## src/rtl/systolic_pkg.sv

```systemverilog
// Shared definitions for the systolic array feed path: sequencer state
// encoding and operand/accumulator widths also used by the pe cells.
package systolic_pkg;

  localparam int SYS_DW    = 16;
  localparam int SYS_ACC_W = 2*SYS_DW + 4;

  typedef enum logic [2:0] {
    IDLE      = 3'd0,
    FEED      = 3'd1,
    DRAIN     = 3'd2,
    FLUSH     = 3'd3,
    WAIT_CALC = 3'd4,
    DONE      = 3'd5
  } state_e;

endpackage

```

## src/rtl/systolic_feed_ctrl_skew_delay.sv

```systemverilog
// skew_delay: DEPTH-stage zero-reset shift register with enable.
// DEPTH=0 degenerates to a plain wire so lane 0 of the feed needs no special case.
module skew_delay import systolic_pkg::*; #(
  parameter int DW    = SYS_DW,
  parameter int DEPTH = 1
) (
  input  logic          clk,
  input  logic          rst_n,
  input  logic          en_i,
  input  logic [DW-1:0] d_i,
  output logic [DW-1:0] q_o
);

  generate
    if (DEPTH == 0) begin : g_wire
      logic unused_ok;
      assign unused_ok = clk ^ rst_n ^ en_i;
      assign q_o       = d_i;
    end else begin : g_sr
      logic [DEPTH-1:0][DW-1:0] sr_q;
      // shift one stage per enabled cycle; frozen when en_i is low
      always_ff @(posedge clk) begin
        if (!rst_n) begin
          sr_q <= '0;
        end else if (en_i) begin
          sr_q[0] <= d_i;
          for (int s = 1; s < DEPTH; s++) sr_q[s] <= sr_q[s-1];
        end
      end
      assign q_o = sr_q[DEPTH-1];
    end
  endgenerate

endmodule

```

## src/rtl/systolic_feed_ctrl.sv

```systemverilog
// systolic_feed_ctrl: streams K operand words per lane from the activation and
// weight SRAMs into an N x N systolic array, skewing lane i by i cycles, then
// drains, pulses input_done and waits (with watchdog) for every pe's calc_done.
// Optional build macro SYSFEED_RUNTIME_LEN_EN adds a k_len_i port giving a
// per-run feed length (clamped to K, 0 skips the feed phase).
module systolic_feed_ctrl import systolic_pkg::*; #(
  parameter int N       = 4,
  parameter int K       = 4,
  parameter int DW      = SYS_DW,
  parameter int AW      = 8,
  parameter int TIMEOUT = 64
) (
  input  logic            clk,
  input  logic            rst_n,
  input  logic            en_i,
  input  logic            start_i,
`ifdef SYSFEED_RUNTIME_LEN_EN
  input  logic [AW:0]     k_len_i,
`endif
  output logic            busy_o,
  output logic            done_o,
  output logic            err_o,
  output logic            sram_rd_en_o,
  output logic [AW-1:0]   sram_addr_o,
  input  logic [N*DW-1:0] act_rd_data_i,
  input  logic [N*DW-1:0] wt_rd_data_i,
  output logic [N*DW-1:0] act_out_o,
  output logic [N*DW-1:0] wt_out_o,
  output logic            input_done_o,
  input  logic [N*N-1:0]  calc_done_i
);

  localparam int CW = $clog2(N+1);
  localparam int WW = $clog2(TIMEOUT+1);
  localparam logic [AW:0]   K_L     = (AW+1)'(K);
  localparam logic [CW-1:0] N_LAST  = CW'(N-1);
  localparam logic [WW-1:0] TO_LAST = WW'(TIMEOUT-1);

  state_e          state_q;
  logic [AW-1:0]   addr_q;
  logic [AW:0]     len_q, len_d;
  logic [CW-1:0]   drn_q;
  logic [WW-1:0]   wdog_q;
  logic            rd_en_q, vld_q, busy_q, done_q, err_q, in_done_q;
  logic            addr_last;

`ifdef SYSFEED_RUNTIME_LEN_EN
  assign len_d = (k_len_i > K_L) ? K_L : k_len_i;
`else
  assign len_d = K_L;
`endif

  assign addr_last = ({1'b0, addr_q} == (len_q - 1'b1));

  // sequencer: one register set, all outputs registered, frozen when en_i is low
  always_ff @(posedge clk) begin
    if (!rst_n) begin
      state_q   <= IDLE;
      addr_q    <= '0;
      len_q     <= '0;
      drn_q     <= '0;
      wdog_q    <= '0;
      rd_en_q   <= 1'b0;
      vld_q     <= 1'b0;
      busy_q    <= 1'b0;
      done_q    <= 1'b0;
      err_q     <= 1'b0;
      in_done_q <= 1'b0;
    end else if (en_i) begin
      vld_q     <= rd_en_q;
      done_q    <= 1'b0;
      in_done_q <= 1'b0;
      case (state_q)
        IDLE: begin
          if (start_i) begin
            busy_q <= 1'b1;
            err_q  <= 1'b0;
            addr_q <= '0;
            drn_q  <= '0;
            len_q  <= len_d;
            if (len_d == '0) begin
              state_q <= DRAIN;
            end else begin
              state_q <= FEED;
              rd_en_q <= 1'b1;
            end
          end
        end
        FEED: begin
          if (addr_last) begin
            state_q <= DRAIN;
            rd_en_q <= 1'b0;
          end else begin
            addr_q <= addr_q + 1'b1;
          end
        end
        DRAIN: begin
          if (drn_q == N_LAST) begin
            state_q   <= FLUSH;
            in_done_q <= 1'b1;
          end else begin
            drn_q <= drn_q + 1'b1;
          end
        end
        FLUSH: begin
          state_q <= WAIT_CALC;
          wdog_q  <= '0;
        end
        WAIT_CALC: begin
          if (&calc_done_i) begin
            state_q <= DONE;
            done_q  <= 1'b1;
          end else if (wdog_q == TO_LAST) begin
            state_q <= DONE;
            done_q  <= 1'b1;
            err_q   <= 1'b1;
          end else begin
            wdog_q <= wdog_q + 1'b1;
          end
        end
        DONE: begin
          state_q <= IDLE;
          busy_q  <= 1'b0;
        end
        default: state_q <= IDLE;
      endcase
    end
  end

  // The SRAM enable is qualified by en_i so a frozen cycle does not re-read:
  // the SRAM then keeps its last word, which lane 0 (a wire) relies on to hold.
  assign sram_rd_en_o = rd_en_q & en_i;
  assign sram_addr_o  = addr_q;
  assign busy_o       = busy_q;
  assign done_o       = done_q;
  assign err_o        = err_q;
  assign input_done_o = in_done_q;

  // Read data is only meaningful the cycle after a read; zero it otherwise so
  // the array edges see 0 outside each lane's window.
  logic [N-1:0][DW-1:0] act_in, wt_in, act_sk, wt_sk;
  assign act_in = vld_q ? act_rd_data_i : '0;
  assign wt_in  = vld_q ? wt_rd_data_i  : '0;

  generate
    for (genvar g = 0; g < N; g++) begin : g_lane
      skew_delay #(.DW(DW), .DEPTH(g)) u_act_skew (
        .clk   (clk),
        .rst_n (rst_n),
        .en_i  (en_i),
        .d_i   (act_in[g]),
        .q_o   (act_sk[g])
      );
      skew_delay #(.DW(DW), .DEPTH(g)) u_wt_skew (
        .clk   (clk),
        .rst_n (rst_n),
        .en_i  (en_i),
        .d_i   (wt_in[g]),
        .q_o   (wt_sk[g])
      );
    end
  endgenerate

  assign act_out_o = act_sk;
  assign wt_out_o  = wt_sk;

endmodule

```

## config.mk

```make
export PLATFORM = ihp-sg13g2
export DESIGN_NAME = systolic_feed_ctrl
export DESIGN_NICKNAME = d
export VERILOG_FILES = /design/src/rtl/systolic_pkg.sv /design/src/rtl/systolic_feed_ctrl_skew_delay.sv /design/src/rtl/systolic_feed_ctrl.sv
export SDC_FILE = /design/constraint.sdc
export NUM_CORES = 1
export LEC_CHECK = 0
export ABC_AREA = 1
export BUFFER_PORTS_ARGS = -buffer_cell sg13g2_buf_2
export CAP_MARGIN = 20
export CORE_MARGIN = 35
export CORE_UTILIZATION = 48
export DETAILED_ROUTE_END_ITERATION = 6
export PLACE_DENSITY = 0.78
export SYNTH_ARGS = -nofsm -noshare
export SYNTH_HDL_FRONTEND = slang
export SYNTH_SLANG_ARGS = --single-unit
```

## constraint.sdc

```tcl
create_clock -name clk -period 1 [get_ports clk]
set_input_delay 0.1 -clock clk [delete_from_list [all_inputs] [get_ports clk]]
set_output_delay 0.1 -clock clk [all_outputs]
set_load 0.05 [all_outputs]
```

# --- After elaboration in Yosys (flattened, before gate mapping) ---
# Index checks and enable logic that the tools add are counted.
classes:
  mux: 30
  n_eq_ne: 17
  bitwise_logic: 1
  reduce_logical: 15
  add_sub_neg: 4
ops:
  columns: ["op", "count"]
  rows:
  - ["$mux W64", 2]
  - ["$mux W3", 7]
  - ["$mux W8", 2]
  - ["$ne A2 B2 Y1 const B", 8]
  - ["$pmux W8 S2", 1]
  - ["$reduce_and A16 Y1", 1]
  - ["$reduce_and A4 Y1", 4]
  - ["$pmux W3 S5", 1]
  - ["$mux W7", 2]
  - ["$pmux W7 S2", 1]
  - ["$mux W1", 10]
  - ["$reduce_and A5 Y1", 2]
  - ["$reduce_bool A2 Y1", 5]
  - ["$eq A3 B2 Y1 const B", 3]
  - ["$eq A8 B9 Y1", 1]
  - ["$add A8 B1 Y8 const B", 1]
  - ["$add A7 B1 Y7 const B", 1]
  - ["$eq A7 B6 Y1 const B", 1]
  - ["$eq A3 B3 Y1 const B", 2]
  - ["$pmux W1 S2", 3]
  - ["$pmux W3 S2", 1]
  - ["$reduce_and A3 Y1", 2]
  - ["$sub A3 B1 Y4 const B", 1]
  - ["$add A3 B1 Y3 const B", 1]
  - ["other kinds (4)", 4]
word_totals:
  out_inout_bits: 141
  word_cells: 90
  regBits: 220

# --- Depth between registers and ports, before layout ---
# Gate-level depths: netlist (run 1).
logic_depth:
  word_depth: 4
  ltp_mapped: 11
  ltp_nobuf: 11

# --- Hierarchy ---
# A second synthesis (run 1) with hierarchy kept.
hier_totals:
  cells_unflattened: 1916
  area_unflattened_um2: 25456.0
by_module_without_submodules:
  columns: ["module", "cells_per_inst", "n_inst", "area_per_inst_um2"]
  rows:
  - ["skew_delay (g_lane[3].u_act_skew ...)", 338, 2, 4868.0]
  - ["skew_delay (g_lane[2].u_act_skew ...)", 237, 2, 3685.0]
  - ["systolic_feed_ctrl", 498, 1, 4695.7]
  - ["skew_delay (g_lane[1].u_act_skew ...)", 118, 2, 1711.0]
  - ["skew_delay (g_lane[0].u_act_skew ...)", 16, 2, 116.1]

# --- Least setup slack after synthesis (run 1) ---
# OpenSTA, ideal clock, no wires.
synth_timing:
  path_type: "register to register"
  startpoint: "register addr_q[0], in the netlist sram_addr_o[0]"
  endpoint: "register addr_q[4], in the netlist sram_addr_o[4]"
  setup_ps: 121
  n_path_buf: 0
  arrival_ps: 1073
  stages_incl_launch_ff: 9
  slack_ps: -194
  cell_sequence: "dfrbpq_1 -> nand2_1 -> nor3_1 -> nand4_1 -> nand2_2 -> nor2_2 -> nand2_1 -> nand2_1 -> nor2_1"
synth_via:
  elab_chain_cells: 3
  elab_cells_between_ends: 6
  cone_classes: "add/sub: 1; eq/ne: 2; mux: 2; reduce/logical: 1"
synth_lines:
  columns: ["element", "line", "rtl"]
  rows:
  - ["start: declaration", "systolic_feed_ctrl.sv:40", "logic [AW-1:0] addr_q;"]
  - ["start signal: assignment", "systolic_feed_ctrl.sv:94", "addr_q <= addr_q + 1'b1;"]
  - ["$add A8 B1 Y8 or $eq A8 B9 Y1 (tied branches)", "systolic_feed_ctrl.sv:94, systolic_feed_ctrl.sv:53", null]
  - ["$mux W8 or $ne A2 B2 Y1 (tied branches)", null, null]
  - ["$pmux W8 S2 or $reduce_and A4 Y1 (tied branches)", null, null]
# Parallel ways exist; a longest one is shown, timed or not. The select of a mux whose other input is x is not followed.
# A chain may end at the register's enable or synchronous reset.

# --- Final worst setup path (run 1) ---
layout_timing:
  startpoint: "register wdog_q[1]"
  endpoint: "register wdog_q[5]"
layout_via:
  elab_chain_cells: 4
  elab_cells_between_ends: 7
  cone_classes: "add/sub: 1; eq/ne: 2; mux: 3; reduce/logical: 1"
layout_lines:
  columns: ["element", "line", "rtl"]
  rows:
  - ["start: declaration", "systolic_feed_ctrl.sv:43", "logic [WW-1:0] wdog_q;"]
  - ["start signal: assignment", "systolic_feed_ctrl.sv:118", "wdog_q <= wdog_q + 1'b1;"]
  - ["$add A7 B1 Y7", "systolic_feed_ctrl.sv:118", null]
  - ["$mux W7", "systolic_feed_ctrl.sv:113", "end else if (wdog_q == TO_LAST) begin"]
  - ["$mux W7", "systolic_feed_ctrl.sv:110", "if (&calc_done_i) begin"]
  - ["$pmux W7 S2", "systolic_feed_ctrl.sv:73", "case (state_q)"]
# Parallel ways exist; a longest one is shown, timed or not. The select of a mux whose other input is x is not followed.

==> results.txt, run 1 <==
wire length on Metal2 - 29.3 mm
area of the die - 0.0688 mm²
number of nets still failing antenna checks after routing - 0
sequential cell area in the final layout - 0.0108 mm²
Worst setup EP type - flop
H-tree depth reported by CTS - 2
effective utilization at floorplan - 49.0%
library cell used as clock root buffer - sg13g2_buf_8
worst-path cell with the longest stage delay - sg13g2_dfrbpq_2
iteration count of the initial detailed-routing pass - 4
Metal3 wire length - 20.4 mm
average routed wire per standard cell - 29.5 µm
share of power burned in the clock network - 30.9%
Max FO, Critical Path - 6
leading area contributor after synthesis - sg13g2_dfrbpq_1
violation count after the first detailed-route iteration - 733
number of placed instances, taps included - 1623
average instance area after synthesis - 16.4 µm²
Seq pwr share - 55.9%
failing checks - setup timing
type of the setup path with the least slack - flop to flop
Max IR drop VDD - 26.5 mV
synthesis-to-layout area growth - 52.0%
headroom to the max-slew limit - 86.9%
overall global routing resource usage - 9.16%
height of the die - 262 µm
clock edge transition at the registers on the reported setup and hold paths - 0.03 ns
I/O pins - 289
Cell Chain, Critical Path - nand2_2 -> nor3_2 -> nand4_1 -> buf_2 -> nand2_2 -> nand2_2 -> nand2_2 -> nand2_1 -> a21oi_1
std cell rows - 50
RSZ-0062 raised after global routing - yes
Layout Utilization - 74.4%
count of buffers inserted at the top-level ports - 288
worst slew pin tran - 0.328 ns
Post-Synthesis Cell Area - 0.0178 mm²
fraction of the mapped netlist area in compound gates - 17.2%
CTS tree - done
Post-route DRC - 0
clock skew after layout - 0.0133 ns
vias per cell - 5.47
fraction of final layout cells sized beyond drive strength 1 - 31.3%
design internal power - 18.1 mW
number of diodes - 0
Seq cells post-synth - 220
overall power consumption - 22.4 mW
max-slew violation total from the final report - 0
fmax - 912 MHz
pwr/cell area - 830 mW/mm²
Period Utilization, post-route - 110%
count of synthesis-stage warnings from yosys - 1
leakage component of the power - 836 nW
result of the run - finished, violations left
CP startpoint kind - flop
HPWL after detailed placement - 36.9 mm
fraction of synthesized cell area in xor and xnor cells - 0%
clock period minus worst slack - 1.10 ns
area fraction of the dominant cell type after synthesis - 60.7%
floorplan core area - 0.0363 mm²
number of max-fanout violations in the final report - 0
Finish-stage setup viols - 40
TritonCTS buffer count - 33
most used cell, CP - sg13g2_nand2_2
Cell variety after synth - 25
switching fraction of total power - 19.3%
switching power - 4.33 mW
total via count after detailed routing - 9729
DIE WIDTH - 262 µm
initial antenna violation count - 0
post-synthesis cell count - 1082
Req. time, crit path - 1.18 ns
global-route congestion overflow total - 0
routed length on Metal4 - 2.81 mm
final setup margin - -0.0965 ns
area of the multi-input gates - 0.00546 mm²
buffers from clock root to sink, at most - 3
total count of hold-check failures in the final report - 0
largest family of logic cells by synthesized area - compound AO/OA/AOI/OAI gates
via count of the first global-routing pass - 9478
WP data arrival - 1.28 ns
wire length of the first global-routing pass - 72.6 mm
post-synthesis mux area share - 0%
Routability Congestion - 0.597
later-pin clock latency in the skew report - 0.31 ns
share of synthesized area occupied by flip-flops and latches - 60.7%
path class of the lowest-slack min-delay path - primary input to flop
Filler cells - 1455
number of max-cap violations - 0
leading register cell type out of synthesis - sg13g2_dfrbpq_1
simple-gate portion of the synthesized area - 11.6%
fin cells - 1779
Combinational Power Share - 13.2%
Total Wirelength - 52.5 mm
Sinks on Clock Net - 220
pin count of the biggest net entering global routing - 9
dominant cells by area after synthesis - sg13g2_dfrbpq_1 (61%), sg13g2_a21oi_1 (6.0%), sg13g2_buf_1 (6.0%)
tap cells - 0
delay of the slowest cell on the worst path - 0.19 ns
Final nets - 1928
## critical path: cells and delay by family (launching register included)
kind                   cells  cell delay (ns)
and+or+nand+nor            7             0.60
DFF                        1             0.19
AOI/OAI and AO/OA          1             0.07
buffers and inverters      1             0.12
## per-layer routing
layer,part of all wire (%),track usage [%],up-vias
Metal1,-,-,4857
Metal5,0.050,0,-
Metal4,5.3,0.536,4
Metal2,56,24.4,4497
Metal3,39,12.9,371
## metrics by stage
stage	setup TNS, ns	area [µm²]	setup slack, ns	hold slack [ns]
4_1_cts	-0.798	26200	-0.0563	0.0000605
3_5_place_dp	-7.46	22600	-0.127	0.282
6_report	-1.62	27000	-0.0965	0.0102
5_1_grt	-4.91	27000	-0.162	0.00313
3_3_place_gp	-1.17	22600	-0.0973	0.276
2_1_floorplan	-0.415	19400	-0.0503	0.223
## cell type report
type / count / area share, %
inverters: 131 / 2.99
tie cells: 220 / 5.91
multi-input cells: 578 / 20.2
flip-flops and latches: 220 / 40.0
clock inverters: 1 / 0.0403
repair buffers: 596 / 25.7
clock buffers: 33 / 5.14
## synth_stat cells, types with 8 or more instances
master	count
sg13g2_nor2_1	130
sg13g2_a21oi_1	118
sg13g2_inv_1	128
sg13g2_dfrbpq_1	220
sg13g2_nand3_1	14
sg13g2_nor3_1	11
sg13g2_buf_1	146
sg13g2_o21ai_1	103
sg13g2_nand4_1	8
sg13g2_a22oi_1	96
sg13g2_nand2_1	72
## worst paths after layout
kind                            depth (start not counted)                                       end                                       startpoint  slack [ns]
worst max-delay path                                    9                    wdog_q[5]$_SDFFE_PN0P_                           wdog_q[1]$_SDFFE_PN0P_        -0.1
worst min-delay path                                    3  g_lane[1].u_act_skew.q_o[0]$_SDFFE_PN0P_                                act_rd_data_i[16]        0.01
worst max register to register                          9                    wdog_q[5]$_SDFFE_PN0P_                           wdog_q[1]$_SDFFE_PN0P_        -0.1
worst min register to register                          2  g_lane[3].u_act_skew.q_o[8]$_SDFFE_PN0P_  g_lane[3].u_act_skew.g_sr.sr_q[24]$_SDFFE_PN0P_        0.29
## cells by family after synthesis
logic type,after synthesis
compound gates,317
buf+inv,283
simple gates,261
flops,220
other cells,1
## registers in the layout, indices dropped and copies added, names as in the netlist, 3 cells and up
name	cells
drn_q	3
g_lane.u_wt_skew.g_sr.sr_q	48
g_lane.u_act_skew.q_o	48
g_lane.u_wt_skew.q_o	48
g_lane.u_act_skew.g_sr.sr_q	48
state_q	3
wdog_q	7
sram_addr_o	8
## power groups by stage
stage                     Clock, mW  Combinational [mW]  Sequential [mW]
after CTS                      6.93                2.66             12.5
after global routing           7.28                3.18             12.5
final                          6.92                2.96             12.5
after detailed placement          0                2.19             12.6
after floorplan                   0                1.28             12.6
after global placement            0                2.13             12.6
## placed cells by master (no fill, tap or decap), drive strengths merged
cell,n
dfrbpq,220
nand2,78
nand3,14
nand2b,3
nor2,134
and2,1
o21ai,103
a22oi,96
buf,544
dlygate4sd3,85
nor4,2
nand4,8
nor2b,6
inv,132
nand3b,2
nor3,13
tiehi,220
a21oi,118
## repair_timing
item | in CTS | in global routing
setup endpoints to repair | 55 | 66
setup buffers | 23 | 15
hold buffers | 82 | 3
endpoints found under the hold margin | 82 | 3
pin swaps | 14 | 19
gates resized for setup | 123 | 108
Power figures use the tool's default switching activity.
==> run 2: changes to the inputs <==
- BUFFER_PORTS_ARGS: -buffer_cell sg13g2_buf_2 -> -buffer_cell sg13g2_buf_4
==> results.txt, run 2 (same netlist as run 1, synthesis figures left out) <==
result of the run - finished, violations left (unchanged)
failing checks - setup timing (unchanged)
violation count after the first detailed-route iteration - 684 (was 733)
buffers from clock root to sink, at most - 3 (unchanged)
fin cells - 1770 (was 1779)
worst hold margin - 0.0232 ns (was 0.0102 ns)
global routing Metal4 resource utilization - 0.259% (was 0.536%)
Max IR drop VDD - 10.2 mV (was 26.5 mV)
clock skew after layout - 0.0105 ns (was 0.0133 ns)
global routing's busiest layer - Metal2 (unchanged)
Finish-stage setup viols - 20 (was 40)
CTS tree - done (unchanged)
CP startpoint kind - flop (unchanged)
Final nets - 1919 (was 1928)
overall global routing resource usage - 9.01% (was 9.16%)
most common cell after layout, fill and taps aside - sg13g2_buf_4 (was sg13g2_buf_2)
Max FO, Critical Path - 3 (was 6)
final setup margin - -0.0913 ns (was -0.0965 ns)
wire length of the first global-routing pass - 71.2 mm (was 72.6 mm)
synthesis-to-layout area growth - 58.2% (was 52.0%)
count of buffers inserted at the top-level ports - 288 (unchanged)
number of max-cap violations - 0 (unchanged)
global routing Metal2 resource utilization - 24.2% (was 24.4%)
Metal3 demand-to-capacity share in global routing - 12.7% (was 12.9%)
std cell rows - 50 (unchanged)
Routability Congestion - 0.595 (was 0.597)
effective utilization at floorplan - 49.0% (unchanged)
Filler cells - 1384 (was 1455)
overall power consumption - 22.6 mW (was 22.4 mW)
I/O pins - 289 (unchanged)
H-tree depth reported by CTS - 2 (unchanged)
floorplan core area - 0.0363 mm² (unchanged)
total count of hold-check failures in the final report - 0 (unchanged)
initial antenna violation count - 0 (unchanged)
number of max-fanout violations in the final report - 0 (unchanged)
via count of the first global-routing pass - 9348 (was 9478)
leakage component of the power - 792 nW (was 836 nW)
later-pin clock latency in the skew report - 0.30 ns (was 0.31 ns)
headroom to the max-slew limit - 91.6% (was 86.9%)
total via count after detailed routing - 9563 (was 9729)
iteration count of the initial detailed-routing pass - 4 (unchanged)
HPWL after detailed placement - 37.5 mm (was 36.9 mm)
pwr/cell area - 803 mW/mm² (was 830 mW/mm²)
path class of the lowest-slack min-delay path - primary input to flop (unchanged)
TritonCTS buffer count - 33 (unchanged)
fmax - 916 MHz (was 912 MHz)
global-route congestion overflow total - 0 (unchanged)
Req. time, crit path - 1.19 ns (was 1.18 ns)
worst slew pin tran - 0.210 ns (was 0.328 ns)
Total Wirelength - 51.7 mm (was 52.5 mm)
Worst setup EP type - flop (unchanged)
pin count of the biggest net entering global routing - 9 (unchanged)
highest-count cells in the layout ignoring fill and taps - sg13g2_buf_4 (264), sg13g2_tiehi (220), sg13g2_dfrbpq_1 (205) (was sg13g2_buf_2 (300), sg13g2_tiehi (220), sg13g2_dfrbpq_1 (204))
fraction of final layout cells sized beyond drive strength 1 - 30.4% (was 31.3%)
WP data arrival - 1.28 ns (about the same)
type of the setup path with the least slack - flop to flop (unchanged)
height of the die - 262 µm (unchanged)
area of the die - 0.0688 mm² (unchanged)
library cell used as clock root buffer - sg13g2_buf_8 (unchanged)
Sinks on Clock Net - 220 (unchanged)
max-slew violation total from the final report - 0 (unchanged)
number of nets still failing antenna checks after routing - 0 (unchanged)
tap cells - 0 (unchanged)
clock edge transition at the registers on the reported setup and hold paths - 0.03 ns (about the same)
number of diodes - 0 (unchanged)
clock period minus worst slack - 1.09 ns (was 1.10 ns)
Post-route DRC - 0 (unchanged)
number of placed instances, taps included - 1626 (was 1623)
RSZ-0062 raised after global routing - yes (unchanged)
Period Utilization, post-route - 109% (was 110%)
vias per cell - 5.40 (was 5.47)
DIE WIDTH - 262 µm (unchanged)
average routed wire per standard cell - 29.2 µm (was 29.5 µm)
run 2: changes by cell type in the layout (fill, tap and decap cells not counted), moves of 2 or more:
| cell | before | now |
|---|---|---|
| sg13g2_buf_2 | 300 | 32 |
| sg13g2_buf_4 | 4 | 264 |
| sg13g2_buf_8 | 61 | 54 |
| sg13g2_buf_1 | 142 | 148 |
| sg13g2_buf_16 | 37 | 33 |
| sg13g2_dlygate4sd3_1 | 85 | 89 |
| sg13g2_inv_2 | 37 | 40 |
| sg13g2_inv_4 | 6 | 4 |
| sg13g2_nand2_1 | 22 | 20 |
| sg13g2_nand2_2 | 56 | 58 |
| sg13g2_nor2_1 | 115 | 117 |
| sg13g2_nor2_2 | 19 | 17 |
run 2: routing by layer:
layer	share of wire, %	up-vias	wire [µm]
Metal1	-	4839	-
Metal5	0.0077	-	4
Metal4	5.0	2	2610
Metal2	56	4392	28800
Metal3	39	330	20300
run 2: path summary, 6_finish.rpt:
| kind | start | to | slack [ns] | cells past startpoint |
|---|---|---|---|---|
| max | sram_addr_o[5]$_SDFFE_PN0P_ | sram_addr_o[6]$_SDFFE_PN0P_ | -0.09 | 9 |
| min reg2reg | g_lane[2].u_act_skew.g_sr.sr_q[1]$_SDFFE_PN0P_ | g_lane[2].u_act_skew.q_o[1]$_SDFFE_PN0P_ | 0.29 | 2 |
| max reg2reg | sram_addr_o[5]$_SDFFE_PN0P_ | sram_addr_o[6]$_SDFFE_PN0P_ | -0.09 | 9 |
| min | act_rd_data_i[26] | g_lane[1].u_act_skew.q_o[10]$_SDFFE_PN0P_ | 0.02 | 3 |
run 2: final cells by class:
| class | instances | area, µm² | share of cell area [%] |
|---|---|---|---|
| Multi-Input combinational cell | 578 | 5470 | 19.5 |
| Sequential cell | 220 | 10800 | 38.4 |
| Timing Repair Buffer | 587 | 8030 | 28.6 |
| Tie cell | 220 | 1600 | 5.68 |
| Clock buffer | 33 | 1390 | 4.94 |
| Inverter | 131 | 802 | 2.85 |
| Clock inverter | 1 | 10.9 | 0.0387 |
run 2: power by group:
group	switching [mW]	internal [mW]	total, mW
clock	2.54	4.42	6.96
combinational	1.69	1.40	3.09
sequential	0.137	12.4	12.5
total	4.37	18.2	22.6
run 2: repair_timing:
action | CTS | global route
hold buffers | 88 | 1
setup buffers | 12 | 12
hold endpoints to repair | 88 | 1
gates resized for setup | 53 | 138
pin swaps | 16 | 25
setup endpoints to repair | 50 | 71
run 2: per-stage QoR:
| step | setup TNS, ns | utilization [%] | area, µm² | setup slack, ns |
|---|---|---|---|---|
| 6_report | -1.07 | 77.5 | 28100 | -0.0913 |
| 5_1_grt | -3.75 | 77.5 | 28100 | -0.195 |
| 4_1_cts | -0.299 | 75.4 | 27400 | -0.0474 |
| 3_5_place_dp | -0.720 | 66.5 | 24100 | -0.0820 |
| 3_3_place_gp | -0.0119 | 66.5 | 24100 | -0.00870 |
| 2_1_floorplan | -0.415 | - | 19400 | -0.0503 |
run 2: critical path: stages (launching register included):
cell and delay, ns:
sg13g2_dfrbpq_2 0.18, sg13g2_inv_2 0.03, sg13g2_nand3b_1 0.15, sg13g2_buf_1 0.12
sg13g2_inv_2 0.03, sg13g2_nand4_1 0.13, sg13g2_buf_2 0.13, sg13g2_nand3_1 0.06
sg13g2_buf_1 0.09, sg13g2_a21oi_2 0.06
==> run 3: changes to the inputs <==
--- a/config.mk
+++ b/config.mk
@@ -12,3 +12,5 @@
 export CORE_UTILIZATION = 48
+export CTS_CLUSTER_DIAMETER = 100
 export DETAILED_ROUTE_END_ITERATION = 6
+export HOLD_SLACK_MARGIN = 0.05
 export PLACE_DENSITY = 0.78
==> constraint.sdc (replaced) <==
create_clock -name clk -period 1 [get_ports clk]
set_input_delay 0 -clock clk [delete_from_list [all_inputs] [get_ports clk]]
set_output_delay 0 -clock clk [all_outputs]
set_load 0.05 [all_outputs]
==> results.txt, run 3 (same netlist as run 1, synthesis figures left out) <==
effective utilization at floorplan - 49.0% (unchanged)
headroom to the max-slew limit - 90.5% (was 91.6%)
fmax - 894 MHz (was 916 MHz)
later-pin clock latency in the skew report - 0.30 ns (about the same)
height of the die - 262 µm (unchanged)
Cell Chain, Critical Path - inv_2 -> nand3b_1 -> buf_1 -> inv_1 -> nand4_1 -> nand2_2 -> buf_2 -> nor2b_2 -> nor2_2 -> nor2_2 (was inv_2 -> nand3b_1 -> buf_1 -> inv_2 -> nand4_1 -> buf_2 -> nand3_1 -> buf_1 -> a21oi_2)
final setup margin - -0.118 ns (was -0.0913 ns)
CP startpoint kind - flop (unchanged)
Total Wirelength - 48.9 mm (was 51.7 mm)
violation count after the first detailed-route iteration - 640 (was 684)
count of buffers inserted at the top-level ports - 288 (unchanged)
Worst setup EP type - flop (unchanged)
Setup crit end - sram_addr_o[1]$_SDFFE_PN0P_ (was sram_addr_o[6]$_SDFFE_PN0P_)
fraction of final layout cells sized beyond drive strength 1 - 25.7% (was 30.4%)
I/O pins - 289 (unchanged)
synthesis-to-layout area growth - 54.6% (was 58.2%)
DIE WIDTH - 262 µm (unchanged)
tap cells - 0 (unchanged)
pwr/cell area - 814 mW/mm² (was 803 mW/mm²)
area of the die - 0.0688 mm² (unchanged)
average routed wire per standard cell - 27.6 µm (was 29.2 µm)
clock skew after layout - 0.0115 ns (was 0.0105 ns)
Max FO, Critical Path - 5 (was 3)
via count of the first global-routing pass - 9348 (unchanged)
max-slew violation total from the final report - 0 (unchanged)
number of diodes - 0 (unchanged)
RSZ-0062 raised after global routing - yes (unchanged)
path class of the lowest-slack min-delay path - primary input to flop (unchanged)
TritonCTS buffer count - 33 (unchanged)
wire length of the first global-routing pass - 70.8 mm (was 71.2 mm)
Setup Slack @ Placement - -0.0924 ns (was -0.0820 ns)
Max IR drop VDD - 43.7 mV (was 10.2 mV)
clock edge transition at the registers on the reported setup and hold paths - 0.03 ns (about the same)
setup slack, reg-to-reg - -0.12 ns (was -0.09 ns)
finished layout cell area - 0.0275 mm² (was 0.0281 mm²)
vias per cell - 5.24 (was 5.40)
std cell rows - 50 (unchanged)
instance area at placement - 0.0238 mm² (was 0.0241 mm²)
switching power - 4.25 mW (was 4.37 mW)
worst slew pin tran - 0.238 ns (was 0.210 ns)
Period Utilization, post-route - 112% (was 109%)
Filler cells - 1437 (was 1384)
Req. time, crit path - 1.19 ns (about the same)
Routability Congestion - 0.599 (was 0.595)
worst flop-to-flop path endpoint - sram_addr_o[1]$_SDFFE_PN0P_ (was sram_addr_o[6]$_SDFFE_PN0P_)
Finish-stage setup viols - 22 (was 20)
library cell used as clock root buffer - sg13g2_buf_8 (unchanged)
global-route congestion overflow total - 0 (unchanged)
CTS tree - done (unchanged)
delay of the slowest cell on the worst path - 0.18 ns (about the same)
total via count after detailed routing - 9275 (was 9563)
floorplan core area - 0.0363 mm² (unchanged)
worst reg-to-reg path cell count - 10 (was 9)
buffers from clock root to sink, at most - 3 (unchanged)
highest-count cells in the layout ignoring fill and taps - sg13g2_buf_4 (281), sg13g2_tiehi (220), sg13g2_dfrbpq_1 (206) (was sg13g2_buf_4 (264), sg13g2_tiehi (220), sg13g2_dfrbpq_1 (205))
H-tree depth reported by CTS - 2 (unchanged)
origin of the critical flop-to-flop path - sram_addr_o[5]$_SDFFE_PN0P_ (unchanged)
overall global routing resource usage - 8.92% (was 9.01%)
most common cell after layout, fill and taps aside - sg13g2_buf_4 (unchanged)
Post-route DRC - 0 (unchanged)
iteration count of the initial detailed-routing pass - 4 (unchanged)
WP data arrival - 1.30 ns (was 1.28 ns)
most used cell, CP - sg13g2_nor2_2
leakage component of the power - 814 nW (was 792 nW)
type of the setup path with the least slack - flop to flop (unchanged)
worst-path cell with the longest stage delay - sg13g2_dfrbpq_2 (unchanged)
launching instance or port of the critical path - sram_addr_o[5]$_SDFFE_PN0P_ (unchanged)
number of nets still failing antenna checks after routing - 0 (unchanged)
Seq pwr share - 56.0% (was 55.5%)
pin count of the biggest net entering global routing - 9 (unchanged)
switching fraction of total power - 19.0% (was 19.3%)
HPWL after detailed placement - 36.8 mm (was 37.5 mm)
Final nets - 1919 (unchanged)
result of the run - finished, violations left (unchanged)
overall power consumption - 22.3 mW (was 22.6 mW)
failing checks - setup timing (unchanged)
initial antenna violation count - 0 (unchanged)
number of max-cap violations - 0 (unchanged)
share of power burned in the clock network - 31.0% (was 30.8%)
Combinational Power Share - 12.9% (was 13.7%)
clock period minus worst slack - 1.12 ns (was 1.09 ns)
Sinks on Clock Net - 220 (unchanged)
total count of hold-check failures in the final report - 0 (unchanged)
number of max-fanout violations in the final report - 0 (unchanged)
design internal power - 18.1 mW (was 18.2 mW)
==> run 3: cell types whose count changed in the layout (fill, tap and decap cells not counted), moves of 4 or more <==
cell	previous run	this run
sg13g2_buf_1	148	152
sg13g2_buf_16	33	28
sg13g2_buf_4	264	281
sg13g2_buf_8	54	28
sg13g2_dlygate4sd3_1	89	97
sg13g2_inv_1	88	115
sg13g2_inv_2	40	13
sg13g2_nand2_1	20	56
sg13g2_nand2_2	58	22
sg13g2_nor3_1	3	8
sg13g2_nor3_2	10	5
==> run 3: stage by stage <==
step	hold WS [ns]	instances	util (%)	setup TNS (ns)
after floorplan	0.123	1301	-	-0.415
after global placement	0.187	1606	65.6	-0.0784
after CTS	0.0524	1759	74.9	-0.567
after global routing	0.0682	1770	75.7	-3.01
final	0.0566	1770	75.7	-1.39
after detailed placement	0.190	1608	65.7	-0.762
==> run 3: worst min path at each step <==
stage,endpoint,depth (start not counted),from
global route,g_lane[2].u_act_skew.q_o[9]$_SDFFE_PN0P_,4,rst_n
CTS,g_lane[3].u_act_skew.g_sr.sr_q[19]$_SDFFE_PN0P_,4,rst_n
floorplan,g_lane[3].u_act_skew.g_sr.sr_q[13]$_SDFFE_PN0P_,2,act_rd_data_i[61]
finish,g_lane[3].u_act_skew.g_sr.sr_q[19]$_SDFFE_PN0P_,4,rst_n
global placement,g_lane[1].u_wt_skew.q_o[12]$_SDFFE_PN0P_,3,wt_rd_data_i[28]
detailed placement,g_lane[1].u_wt_skew.q_o[14]$_SDFFE_PN0P_,3,wt_rd_data_i[30]
==> run 3: cell type report <==
cell class              count  area [µm²]  share of cell area (%)
repair buffers            587        7620                    27.8
clock buffers              33        1390                    5.05
multi-input cells         578        5290                    19.3
flip-flops and latches    220       10800                    39.3
clock inverters             1        10.9                  0.0396
inverters                 131         753                    2.74
tie cells                 220        1600                    5.81
==> run 3: worst max-delay path, delay by kind of cell, from the launching register on <==
kind                   cells  cell delay [ns]
AND/OR/NAND/NOR            6             0.55
flip-flops                 1             0.18
buffers and inverters      4             0.28
==> run 3: what timing repair did <==
action | in CTS | in global routing
pin swaps | 10 | 17
setup buffers | 19 | 11
gates resized for setup | 41 | 49
hold buffers | 98 | 0
setup endpoints to repair | 50 | 53
cloned | 0 | 0
hold endpoints to repair | 109 | 0
==> run 3: layer usage <==
metal	up-vias	global-route usage [%]	routed length, µm
Metal4	2	0.117	1560
Metal2	4204	23.7	27300
Metal5	-	0	5
Metal1	4848	-	-
Metal3	221	12.9	20000
==> run 3: power by group through the flow <==
| stage | clock (mW) | combinational, mW | sequential [mW] |
|---|---|---|---|
| CTS | 6.95 | 2.71 | 12.5 |
| detailed placement | 0 | 2.29 | 12.6 |
| floorplan | 0 | 1.28 | 12.6 |
| global route | 7.30 | 3.14 | 12.5 |
| global placement | 0 | 2.25 | 12.6 |
| finish | 6.93 | 2.89 | 12.5 |
